--- src/rtl/vga_pkg.sv ---
// rtl/vga_pkg.sv - default 640x480@60 timing constants and decode helper for vga_sync_gen
package vga_pkg;

   // Visible area, porches and sync widths (pixels / lines)
   localparam int unsigned VGA_H_ACTIVE = 640;
   localparam int unsigned VGA_H_FP     = 16;
   localparam int unsigned VGA_H_SYNC   = 96;
   localparam int unsigned VGA_H_BP     = 48;
   localparam int unsigned VGA_V_ACTIVE = 480;
   localparam int unsigned VGA_V_FP     = 10;
   localparam int unsigned VGA_V_SYNC   = 2;
   localparam int unsigned VGA_V_BP     = 33;

   // Coordinate width; both totals below must fit in it
   localparam int unsigned VGA_CNT_W    = 10;

   // Derived totals
   localparam int unsigned VGA_H_TOTAL  = VGA_H_ACTIVE + VGA_H_FP + VGA_H_SYNC + VGA_H_BP;
   localparam int unsigned VGA_V_TOTAL  = VGA_V_ACTIVE + VGA_V_FP + VGA_V_SYNC + VGA_V_BP;

   // Sync pulse windows, start inclusive / end exclusive
   localparam int unsigned VGA_HS_START = VGA_H_ACTIVE + VGA_H_FP;
   localparam int unsigned VGA_HS_END   = VGA_HS_START + VGA_H_SYNC;
   localparam int unsigned VGA_VS_START = VGA_V_ACTIVE + VGA_V_FP;
   localparam int unsigned VGA_VS_END   = VGA_VS_START + VGA_V_SYNC;

   // Half-open window test used by the sync decoders
   function automatic logic in_window(int unsigned v, int unsigned lo, int unsigned hi);
      return (v >= lo) && (v < hi);
   endfunction

endpackage

--- src/rtl/vga_sync_gen.sv ---
// rtl/vga_sync_gen.sv - VGA raster counters, syncs, video_on and frame_start; VGA_SYNC_CLK_DIV_EN enables a /4 pixel-tick divider
module vga_sync_gen
   import vga_pkg::*;
#(
   parameter int unsigned H_ACTIVE = VGA_H_ACTIVE,
   parameter int unsigned H_FP     = VGA_H_FP,
   parameter int unsigned H_SYNC   = VGA_H_SYNC,
   parameter int unsigned H_BP     = VGA_H_BP,
   parameter int unsigned V_ACTIVE = VGA_V_ACTIVE,
   parameter int unsigned V_FP     = VGA_V_FP,
   parameter int unsigned V_SYNC   = VGA_V_SYNC,
   parameter int unsigned V_BP     = VGA_V_BP,
   parameter int unsigned CNT_W    = VGA_CNT_W
) (
   input  logic             clk,
   input  logic             rst,
   output logic [CNT_W-1:0] x,
   output logic [CNT_W-1:0] y,
   output logic             hsync,
   output logic             vsync,
   output logic             video_on,
   output logic             pix_tick,
   output logic             frame_start
);

   localparam int unsigned H_TOTAL  = H_ACTIVE + H_FP + H_SYNC + H_BP;
   localparam int unsigned V_TOTAL  = V_ACTIVE + V_FP + V_SYNC + V_BP;
   localparam int unsigned HS_START = H_ACTIVE + H_FP;
   localparam int unsigned HS_END   = HS_START + H_SYNC;
   localparam int unsigned VS_START = V_ACTIVE + V_FP;
   localparam int unsigned VS_END   = VS_START + V_SYNC;

   localparam logic [CNT_W-1:0] X_LAST = CNT_W'(H_TOTAL - 1);
   localparam logic [CNT_W-1:0] Y_LAST = CNT_W'(V_TOTAL - 1);
   localparam logic [CNT_W-1:0] CNT_ONE = CNT_W'(1);

   logic             tick;

   logic [CNT_W-1:0] x_q, x_d;
   logic [CNT_W-1:0] y_q, y_d;
   logic             hsync_q, hsync_d;
   logic             vsync_q, vsync_d;
   logic             video_on_q, video_on_d;
   logic             frame_start_q, frame_start_d;

`ifdef VGA_SYNC_CLK_DIV_EN
   logic [1:0] div_q;
   logic       tick_q;

   // Free-running /4 divider; tick_q is registered so it is high exactly while div_q == 3
   always_ff @(posedge clk or posedge rst) begin
      if (rst) begin
         div_q  <= 2'd0;
         tick_q <= 1'b0;
      end else begin
         div_q  <= div_q + 2'd1;
         tick_q <= (div_q == 2'd2);
      end
   end

   assign tick = tick_q;
`else
   assign tick = 1'b1;
`endif

   // Next raster position; counters only move on a pixel tick
   always_comb begin
      x_d = x_q;
      y_d = y_q;
      if (tick) begin
         if (x_q == X_LAST) begin
            x_d = '0;
            if (y_q == Y_LAST) begin
               y_d = '0;
            end else begin
               y_d = y_q + CNT_ONE;
            end
         end else begin
            x_d = x_q + CNT_ONE;
         end
      end
   end

   // Decode from the next position so syncs and video_on line up with the x/y they accompany
   always_comb begin
      hsync_d       = ~in_window(32'(x_d), HS_START, HS_END);
      vsync_d       = ~in_window(32'(y_d), VS_START, VS_END);
      video_on_d    = (32'(x_d) < H_ACTIVE) && (32'(y_d) < V_ACTIVE);
      frame_start_d = tick && (x_d == '0) && (y_d == '0);
   end

   // Output registers; reset parks the raster on the last pixel so the first tick lands on (0,0)
   always_ff @(posedge clk or posedge rst) begin
      if (rst) begin
         x_q           <= X_LAST;
         y_q           <= Y_LAST;
         hsync_q       <= 1'b1;
         vsync_q       <= 1'b1;
         video_on_q    <= 1'b0;
         frame_start_q <= 1'b0;
      end else begin
         x_q           <= x_d;
         y_q           <= y_d;
         hsync_q       <= hsync_d;
         vsync_q       <= vsync_d;
         video_on_q    <= video_on_d;
         frame_start_q <= frame_start_d;
      end
   end

   assign x           = x_q;
   assign y           = y_q;
   assign hsync       = hsync_q;
   assign vsync       = vsync_q;
   assign video_on    = video_on_q;
   assign frame_start = frame_start_q;
   assign pix_tick    = tick;

endmodule
--- config.mk ---
export PLATFORM = asap7
export DESIGN_NAME = vga_sync_gen
export DESIGN_NICKNAME = d
export VERILOG_FILES = /design/src/rtl/vga_pkg.sv /design/src/rtl/vga_sync_gen.sv
export SDC_FILE = /design/constraint.sdc
export NUM_CORES = 1
export LEC_CHECK = 0
export BUFFER_PORTS_ARGS = -buffer_cell BUFx3_ASAP7_75t_R
export CAP_MARGIN = 20
export CELL_PAD_IN_SITES_DETAIL_PLACEMENT = 0
export CELL_PAD_IN_SITES_GLOBAL_PLACEMENT = 1
export CORE_ASPECT_RATIO = 0.8
export CORE_MARGIN = 1.2
export CORE_UTILIZATION = 40
export CORNER = BC
export DETAILED_ROUTE_END_ITERATION = 8
export GPL_ROUTABILITY_DRIVEN = 1
export HOLD_SLACK_MARGIN = 8.0
export PLACE_DENSITY_LB_ADDON = 0.1
export SLEW_MARGIN = 20
export SYNTH_ARGS = -nofsm -noshare
export SYNTH_HDL_FRONTEND = slang
export SYNTH_SLANG_ARGS = --single-unit
--- constraint.sdc ---
# times in ps, capacitances in fF
create_clock -name clk -period 320 [get_ports clk]
set_input_delay 0 -clock clk [delete_from_list [all_inputs] [get_ports clk]]
set_output_delay 0 -clock clk [all_outputs]
set_load 0.5 [all_outputs]
==> metrics.md, run 1 <==
| Metric | Value |
|---|---|
| Fin crit share | `roughly 88%` |
| TNS Setup | `0 ps` |
| Pint | `85.0 uW` |
| # Max-Cap Violations | `0` |
| Resized Gates After CTS | `0` |
| Final hold viol count | `0` |
| Max Used Layer | `M5` |
| Fin. max-slew vios | `0` |
| H-tree depth | `1` |
| Final Net Count | `203` |
| Slew Limit Headroom | `46.2%` |
| Fin worst setup slack | `38.3 ps` |
| Clk slew on worst S/H paths | `33 ps` |
| M4 Wirelength | `between 30 and 40 um` |
| Worst Setup SP | `x[0]` |
| Share of cells above drive strength 1 | `around 28%` |
| Max Fanout on Critical Path | `9` |
| Combinational Power Share | `approximately 4.4%` |
| Register area | `~9.1 sq um` |
| Clock sink count | `24` |
| Clock Power Share | `40.5%` |
| First-pass GRT wire length | `roughly 700 um` |
| Num CTS Buffers | `3` |
| Worst-skew pair later-pin latency | `roughly 38 ps` |
| Post-Syn Area | `20.6 sq um` |
| Post-Syn Instances | `between 150 and 200` |
| Routability cong. | `roughly 0.53` |
| Final WL | `roughly 420 um` |
| Synth warn | `1` |
| Switching share of total power | `~33%` |
| Standby leakage power | `0.0134 uW` |
| Final setup fails | `0` |
| DRT Pass-1 Iters | `2` |
| Starting density of the core | `between 40% and 50%` |
| Clk_skew | `4.18 ps` |
| Die area | `approximately 92 sq um` |
| Unique masters post-synth | `29` |
| Reg-to-Reg Start | `x[0]` |
| Core ar. | `between 40 and 50 sq um` |
| Worst slack, placed | `about 48 ps` |
| Fmax | `between 3000 and 4000 MHz` |
| Worst EP arrival | `around 310 ps` |
| DRC errors left | `0` |
| IO Pins | `27` |
| CTS max path bufs | `2` |
| Slew @ Worst Pin | `around 170 ps` |
| Status | `finished clean` |
| GRT Residual Overflow | `0` |
| Net Switching | `41.6 uW` |
| WS Path Type | `flop to flop` |
| CTS Root Cell | `BUFx2` |
| Multi-input gate area | `~9.2 sq um` |
| Vias | `~1500` |
| PortBufs | `25` |
| # rows | `23` |
| P per Cell Area | `5100 nW/um^2` |
| DRT iter0 DRCs | `31` |
| DPL Wire Length | `between 300 and 400 um` |
| Hold crit path type | `input port to async pin` |
| Startpoint types | `flop` |
| Post-CTS setup buffers | `0` |
| Critical Path RT | `344 ps` |
| Vias in the first global route | `between 1000 and 1500` |
| Average size of a mapped cell | `between 0.1 and 0.15 sq um` |
| Largest net degree at the start of global routing | `25` |
| Routed length per instance | `1.72 um` |
| Chip Height | `8.82 um` |
| Vias/cell | `around 6.2` |
| Sequential area share after synthesis | `approximately 44%` |
| N_diodes | `0` |
| Max IR drop VDD | `1.89 mV` |
| DRT M2 WL | `around 190 um` |
| M3 WL | `roughly 180 um` |
| CTS tree | `built` |
| CP Capture Type | `flop` |
| Sequential power share | `a little under three fifths` |
| FF+latch count, synth | `24` |
| Post-CTS Hold Buffers | `1` |
| Tmin final | `282 ps` |
| Post-DRT Antenna Nets | `0` |
| Number of fillers in the final layout | `between 200 and 300` |
| GR Util All Layers | `between 5 and 6%` |
| Area Growth Syn to Fin | `20.4%` |
| Unrepaired setup endpoints after global routing | `false` |
| Die span in x | `around 10 um` |
cells by family after synthesis:
| logic type | synth area share [%] |
|---|---|
| simple gates | 27.1 |
| buf+inv | 11.2 |
| flops | 44.1 |
| compound gates | 11.0 |
| xor+xnor | 6.29 |
| other cells | 0.212 |
path summary, 6_finish.rpt:
path | to | slack (ps) | cells after the start
worst max-delay path | frame_start | 38 | 6
worst min-delay path | video_on | 8 | 3
worst max register to register | frame_start | 38 | 6
worst min register to register | x[0] | 42 | 0
max in group asynchronous | y[9] | 244 | 3
min in group clk | x[0] | 42 | 0
synth_stat cells, drive strengths merged:
cell type | count | share of area [%]
INV | 36 | 7.6
DFFASRHQN | 24 | 44
NOR2 | 9 | 3.8
OR3 | 9 | 3.8
BUF | 8 | 3.6
OR4 | 7 | 3.5
AND2 | 6 | 2.5
AO21 | 6 | 2.5
XNOR2 | 6 | 4.7
OR5 | 5 | 2.8
AND3 | 4 | 1.7
NAND2 | 4 | 1.7
OA211 | 4 | 2.3
OR2 | 4 | 1.7
AND4 | 3 | 1.5
AND5 | 3 | 1.7
OA21 | 3 | 1.5
AOI211 | 2 | 1.7
AOI21 | 2 | 1.1
NOR3 | 2 | 1.6
XOR2 | 2 | 1.6
AO22 | 1 | 0.64
NAND3 | 1 | 0.78
OA22 | 1 | 0.71
OAI21 | 1 | 0.57
TIEHI | 1 | 0.21
stage by stage:
| stage | instance area (sq um) | hold WS [ps] | total power [uW] | std cells | utilization, % |
|---|---|---|---|---|---|
| after floorplan | 21.7 | 25.1 | 76.8 | 178 | - |
| after global placement | 24.5 | 41.7 | 77.3 | 241 | 49.6 |
| after detailed placement | 24.5 | 44.0 | 77.4 | 241 | 49.6 |
| after CTS | 24.8 | 11.5 | 129 | 246 | 50.3 |
| after global routing | 24.8 | 13.7 | 131 | 246 | 50.3 |
| final | 24.8 | 7.91 | 127 | 246 | 50.3 |
layout by cell type, fill, tap and decap left out:
| cell | count |
|---|---|
| OR4x1 | 7 |
| TIEHIx1 | 25 |
| NOR3x1 | 2 |
| AOI21x1 | 2 |
| XNOR2x1 | 1 |
| NOR2x1 | 9 |
| AND5x1 | 3 |
| OAI21x1 | 1 |
| INVx1 | 36 |
| OR5x1 | 5 |
| AO21x1 | 6 |
| AND2x2 | 6 |
| XOR2x2 | 2 |
| BUFx3 | 25 |
| AND4x1 | 3 |
| INVx3 | 1 |
| DFFASRHQNx1 | 24 |
| OA211x2 | 4 |
| AOI211x1 | 2 |
| NAND2x1 | 4 |
| OR3x1 | 9 |
| OA22x2 | 1 |
| XNOR2x2 | 5 |
| AND3x1 | 4 |
| BUFx2 | 4 |
| AO22x1 | 1 |
| OA21x2 | 3 |
| NAND3x1 | 1 |
| OR2x2 | 4 |
metal layers:
| layer | up-vias | track usage (%) |
|---|---|---|
| M6 | 0 | 0 |
| M7 | - | 0 |
| M1 | 570 | - |
| M5 | 0 | 1.43 |
| M4 | 13 | 1.96 |
| M3 | 94 | 10.1 |
| M2 | 836 | 15.3 |
power groups by stage:
stage	combinational [uW]	clock [uW]	sequential, uW
final	5.54	51.3	69.8
after detailed placement	5.25	0	72.1
after floorplan	4.73	0	72.1
after CTS	5.54	53.3	69.8
after global routing	6.28	55.4	69.8
after global placement	5.21	0	72.1
registers in the layout, indices dropped and copies added (netlist names):
signal,count
video_on,1
y,10
frame_start,1
hsync,1
x,10
vsync,1
final cells by class:
cell class	count	share of cell area, %
Multi-Input combinational cell	85	36.9
Sequential cell	24	36.7
Timing Repair Buffer	26	9.11
Inverter	36	6.35
Tap cell	46	5.41
Tie cell	25	4.41
Clock buffer	3	0.881
Clock inverter	1	0.294
worst max-delay path, cell delays in order (launching register included):
cell         delay (ps)
DFFASRHQNx1          60
OR5x1                56
OR5x1                50
XNOR2x1              17
OA211x2              23
AND5x1               30
AND5x1               30
Note: power is estimated with default switching activity, not from simulation.
==> run 2, diff against run 1 <==
Settings changed: CTS_BUF_LIST from default to BUFx8_ASAP7_75t_R.
==> metrics.md, run 2 (synthesized netlist as in run 1, its figures left out) <==
| Metric | Value |
|---|---|
| H-tree depth | `1 (unchanged)` |
| Unrepaired setup endpoints after global routing | `false (unchanged)` |
| Routability cong. | `0.533 (unchanged)` |
| First-pass GRT wire length | `703 um (was 696 um)` |
| P per Cell Area | `6300 nW/um^2 (was 5100 nW/um^2)` |
| TNS Setup | `0 ps (unchanged)` |
| Fin crit share | `87.0% (was 88.0%)` |
| Core ar. | `49.3 sq um (unchanged)` |
| Vias | `1530 (was 1513)` |
| Slew Limit Headroom | `46.0% (was 46.2%)` |
| Worst path cell trace | `OR5x1 -> OR5x1 -> XNOR2x1 -> OA211x2 -> AND5x1 -> AND5x1 (unchanged)` |
| CTS tree | `built (unchanged)` |
| Fmax | `3590 MHz (was 3550 MHz)` |
| Critical Path RT | `342 ps (was 344 ps)` |
| Starting density of the core | `41.8% (unchanged)` |
| CTS Root Cell | `BUFx8 (was BUFx2)` |
| R2R Setup Slk | `42 ps (was 38 ps)` |
| Clk slew on worst S/H paths | `15 ps (was 33 ps)` |
| CP Capture Type | `flop (unchanged)` |
| DRT Pass-1 Iters | `3 (was 2)` |
| Chip Height | `8.82 um (unchanged)` |
| Reg-to-Reg Start | `x[0] (unchanged)` |
| Most common cell after layout, fill and taps aside | `INVx1 (unchanged)` |
| GRT Residual Overflow | `0 (unchanged)` |
| Clk_skew | `2.06 ps (was 4.18 ps)` |
| Final hold viol count | `0 (unchanged)` |
| DPL Wire Length | `332 um (unchanged)` |
| Status | `finished clean (unchanged)` |
| Max Fanout on Critical Path | `9 (unchanged)` |
| Crit path largest cell delay | `56 ps (was 60 ps)` |
| Die span in x | `10.4 um (unchanged)` |
| PortBufs | `25 (unchanged)` |
| Startpoint types | `flop (unchanged)` |
| Num CTS Buffers | `3 (unchanged)` |
| Clock sink count | `24 (unchanged)` |
| DRC errors left | `0 (unchanged)` |
| Standby leakage power | `0.0137 uW (was 0.0134 uW)` |
| N_diodes | `0 (unchanged)` |
| Share of cells above drive strength 1 | `27.5% (unchanged)` |
| Die area | `92.0 sq um (unchanged)` |
| Largest net degree at the start of global routing | `25 (unchanged)` |
| Pwr Total | `158 uW (was 127 uW)` |
| Fin. max-slew vios | `0 (unchanged)` |
| Final Net Count | `203 (unchanged)` |
| Slew @ Worst Pin | `173 ps (was 172 ps)` |
| Worst-skew pair later-pin latency | `36 ps (was 38 ps)` |
| Vias in the first global route | `1354 (was 1352)` |
| # Max-Cap Violations | `0 (unchanged)` |
| Number of fillers in the final layout | `281 (was 283)` |
| Worst Setup SP | `x[0] (unchanged)` |
| Post-DRT Antenna Nets | `0 (unchanged)` |
| Final setup fails | `0 (unchanged)` |
| CTS max path bufs | `2 (unchanged)` |
| IO Pins | `27 (unchanged)` |
| Vias/cell | `6.22 (was 6.15)` |
| Max IR drop VDD | `2.65 mV (was 1.89 mV)` |
| # rows | `23 (unchanged)` |
| Hold crit path type | `input port to async pin (unchanged)` |
| DRT iter0 DRCs | `28 (was 31)` |
| Area Growth Syn to Fin | `21.9% (was 20.4%)` |
| GR Util All Layers | `5.98% (was 5.88%)` |
| WS Path Type | `flop to flop (unchanged)` |
| Routed length per instance | `1.73 um (was 1.72 um)` |
| Slowest CP cell | `OR5x1 (was DFFASRHQNx1)` |
| Final WL | `425 um (was 423 um)` |
| Tmin final | `278 ps (was 282 ps)` |
| Worst EP arrival | `300 ps (was 305 ps)` |
| Most frequent cells in the layout | `36 x INVx1, 25 x TIEHIx1, 25 x BUFx3 (unchanged)` |
[run 2: cell types whose count changed in the layout (fill, tap and decap cells not counted)]
| cell | previous run | this run |
|---|---|---|
| BUFx2 | 4 | 1 |
| BUFx8 | 0 | 3 |
[run 2: repair_timing]
item,CTS,global route
resized for setup,0,0
endpoints found under the hold margin,5,0
hold buffers,1,0
setup buffers,0,0
[run 2: worst paths after layout]
| kind | end | cells past startpoint |
|---|---|---|
| max reg2reg | frame_start | 6 |
| min in group clk | x[0] | 0 |
| min reg2reg | x[0] | 0 |
| max in group asynchronous | y[9] | 3 |
| min | video_on | 3 |
| max | frame_start | 6 |
[run 2: routing by layer]
| metal | GRT usage, % | vias to the layer above | wire (um) |
|---|---|---|---|
| M1 | - | 570 | - |
| M2 | 15.4 | 852 | 191 |
| M3 | 10.2 | 91 | 184 |
| M4 | 2.09 | 15 | 38 |
| M5 | 1.57 | 2 | 10 |
| M6 | 0 | 0 | 0 |
| M7 | 0 | - | 0 |
[run 2: metrics by stage]
step                std cells  util [%]  area (sq um)  hold slack [ps]  worst slack [ps]
finish                    246      51.0          25.1             14.3              41.7
floorplan                 178         -          21.7             25.1              68.9
detailed placement        241      49.6          24.5             44.0              48.3
global route              246      51.0          25.1             21.2              35.4
global placement          241      49.6          24.5             41.7              52.8
CTS                       246      51.0          25.1             19.4              44.8
[run 2: critical path: cells and delay by family, from the launching register on]
kind	cells	cell delay (ps)
simple gates	4	166
compound gates	1	23
flops	1	56
xor+xnor	1	17
[run 2: power breakdown]
group | leakage, uW | switching [uW] | internal (uW) | total (uW)
clock | 0.000506 | 38.2 | 44.3 | 82.5
combinational | 0.0106 | 5.00 | 0.547 | 5.56
sequential | 0.00258 | 0 | 70.3 | 70.3
[run 2: final cells by class]
type                            instances  area (sq um)  area share, %
Multi-Input combinational cell         85          9.16           36.4
Sequential cell                        24          9.10           36.2
Timing Repair Buffer                   26          2.26           9.00
Inverter                               36          1.57           6.27
Tap cell                               46          1.34           5.34
Tie cell                               25          1.09           4.35
Clock buffer                            3         0.525           2.09
Clock inverter                          1        0.0729          0.290
==> run 3, diff against run 2 <==
Clock period 320 ps to 289 ps, I/O delays scaled along.
==> metrics.md, run 3 (synthesized netlist as in run 1, its figures left out) <==
| Metric | Value |
|---|---|
| H-tree depth | `1 (unchanged)` |
| DRT iter0 DRCs | `14 (was 28)` |
| Slew Limit Headroom | `44.0% (was 46.0%)` |
| Vias in the first global route | `1408 (was 1354)` |
| DRT M2 WL | `200 um (was 191 um)` |
| Clock sink count | `24 (unchanged)` |
| PortBufs | `25 (unchanged)` |
| Max Fanout on Critical Path | `6 (was 9)` |
| DRC errors left | `0 (unchanged)` |
| Fmax | `3930 MHz (was 3590 MHz)` |
| TNS Setup | `0 ps (unchanged)` |
| Final setup fails | `0 (unchanged)` |
| Slew @ Worst Pin | `179 ps (was 173 ps)` |
| DPL Wire Length | `327 um (was 332 um)` |
| Sequential power share | `41.8% (was 44.4%)` |
| First-pass GRT wire length | `708 um (was 703 um)` |
| M2 GRT Util | `15.1% (was 15.4%)` |
| Worst EP arrival | `276 ps (was 300 ps)` |
| Post-CTS Hold Buffers | `0 (was 1)` |
| Die span in x | `10.4 um (unchanged)` |
| CP Capture Type | `flop (unchanged)` |
| GR peak layer | `M2 (unchanged)` |
| Clk_skew | `1.94 ps (was 2.06 ps)` |
| DRT Pass-1 Iters | `2 (was 3)` |
| Max IR drop VDD | `3.67 mV (was 2.65 mV)` |
| Die area | `92.0 sq um (unchanged)` |
| M4 Usage GRT | `2.65% (was 2.09%)` |
| Number of fillers in the final layout | `289 (was 281)` |
| P per Cell Area | `7290 nW/um^2 (was 6300 nW/um^2)` |
| # Max-Cap Violations | `0 (unchanged)` |
| Standby leakage power | `0.0145 uW (was 0.0137 uW)` |
| Final WL | `424 um (was 425 um)` |
| M3 Use GR | `10.2% (about the same)` |
| Tmin final | `255 ps (was 278 ps)` |
| Fin crit share | `88.1% (was 87.0%)` |
| Routed length per instance | `1.70 um (was 1.73 um)` |
| CTS max path bufs | `2 (unchanged)` |
| Hold crit path type | `input port to async pin (unchanged)` |
| Share of cells above drive strength 1 | `28.9% (was 27.5%)` |
| Most frequent cells in the layout | `36 x INVx1, 30 x BUFx3, 25 x TIEHIx1 (was 36 x INVx1, 25 x TIEHIx1, 25 x BUFx3)` |
| Multi-input gate area | `9.16 sq um (unchanged)` |
| Post-DRT Antenna Nets | `0 (unchanged)` |
| Final Net Count | `207 (was 203)` |
| Starting density of the core | `41.8% (unchanged)` |
| Unrepaired setup endpoints after global routing | `false (unchanged)` |
| Post-DP Area | `24.9 sq um (was 24.5 sq um)` |
| Largest net degree at the start of global routing | `25 (unchanged)` |
| Vias | `1513 (was 1530)` |
| Register area | `9.10 sq um (unchanged)` |
| Final hold slack | `7.43 ps (was 14.3 ps)` |
| Cell area after layout | `25.6 sq um (was 25.1 sq um)` |
| Worst-skew pair later-pin latency | `35 ps (was 36 ps)` |
| Post-CTS setup buffers | `0 (unchanged)` |
| Final hold viol count | `0 (unchanged)` |
| Critical Path RT | `310 ps (was 342 ps)` |
| Num CTS Buffers | `3 (unchanged)` |
| Routability cong. | `0.580 (was 0.533)` |
| Most common cell after layout, fill and taps aside | `INVx1 (unchanged)` |
| Core ar. | `49.3 sq um (unchanged)` |
| # rows | `23 (unchanged)` |
| Vias/cell | `6.05 (was 6.22)` |
| Resized Gates After CTS | `0 (unchanged)` |
| WS Path Type | `flop to flop (unchanged)` |
| Area Growth Syn to Fin | `24.1% (was 21.9%)` |
| Pint | `141 uW (was 115 uW)` |
| Switching share of total power | `24.4% (was 27.3%)` |
| Clk slew on worst S/H paths | `13 ps (was 15 ps)` |
| IO Pins | `27 (unchanged)` |
| M4 Wirelength | `32 um (was 38 um)` |
| Startpoint types | `flop (unchanged)` |
| Combinational Power Share | `3.2% (was 3.5%)` |
| Net Switching | `45.4 uW (was 43.2 uW)` |
| N_diodes | `0 (unchanged)` |
| CTS Root Cell | `BUFx8 (unchanged)` |
| GR Util All Layers | `5.96% (was 5.98%)` |
| Chip Height | `8.82 um (unchanged)` |
| CTS tree | `built (unchanged)` |
| Status | `finished clean (unchanged)` |
| Clock Power Share | `55.0% (was 52.1%)` |
| Fin. max-slew vios | `0 (unchanged)` |
| GRT Residual Overflow | `0 (unchanged)` |
| M3 WL | `182 um (was 184 um)` |
==> run 3: cell count changes in the layout (fill, tap and decap cells not counted), sizes merged <==
cell / previous run / this run
BUF: 29 / 34
INV: 37 / 36
==> run 3: final timing paths <==
path | startpoint | to | slack, ps | cells past startpoint
setup / recovery | x[0] | frame_start | 34 | 6
hold / removal | rst | video_on | 7 | 2
setup reg to reg | x[0] | frame_start | 34 | 6
hold reg to reg | x[0] | x[0] | 41 | 0
max in group asynchronous | rst | y[9] | 217 | 2
min in group clk | x[0] | x[0] | 41 | 0
==> run 3: layout make-up <==
type,instances,area share (%)
timing repair buffer,30,10.3
clock buffer,4,2.74
multi-input combinational,85,35.8
inverter,36,6.15
tap,46,5.24
sequential,24,35.6
tie,25,4.27
==> run 3: critical path, stage by stage, from the launching register on <==
cell         delay [ps]
DFFASRHQNx1          55
OR5x1                41
OR5x1                44
XNOR2x1              17
OA211x2              23
AND5x1               30
AND5x1               30
==> run 3: power by group through the flow <==
stage | sequential [uW] | clock, uW | combinational, uW
final | 77.9 | 103 | 5.94
after global routing | 77.8 | 107 | 6.52
after CTS | 77.9 | 104 | 5.89
after detailed placement | 79.8 | 0 | 5.88
after global placement | 79.8 | 0 | 5.80
after floorplan | 79.8 | 0 | 5.24
==> run 3: stage by stage <==
step / setup slack, ps / instances / total power [uW] / util (%)
floorplan: 37.9 / 178 / 85.1 / -
global placement: 42.0 / 246 / 85.6 / 50.5
detailed placement: 37.4 / 246 / 85.7 / 50.5
CTS: 35.6 / 250 / 188 / 51.9
global route: 28.4 / 250 / 192 / 51.9
finish: 34.4 / 250 / 186 / 51.9
==> run 3: routing by layer <==
metal  up-vias  part of all wire, %
M3          79                   43
M6           0                    0
M5           0                  2.1
M2         845                   47
M1         577                    -
M4          12                  7.5
M7           -                    0
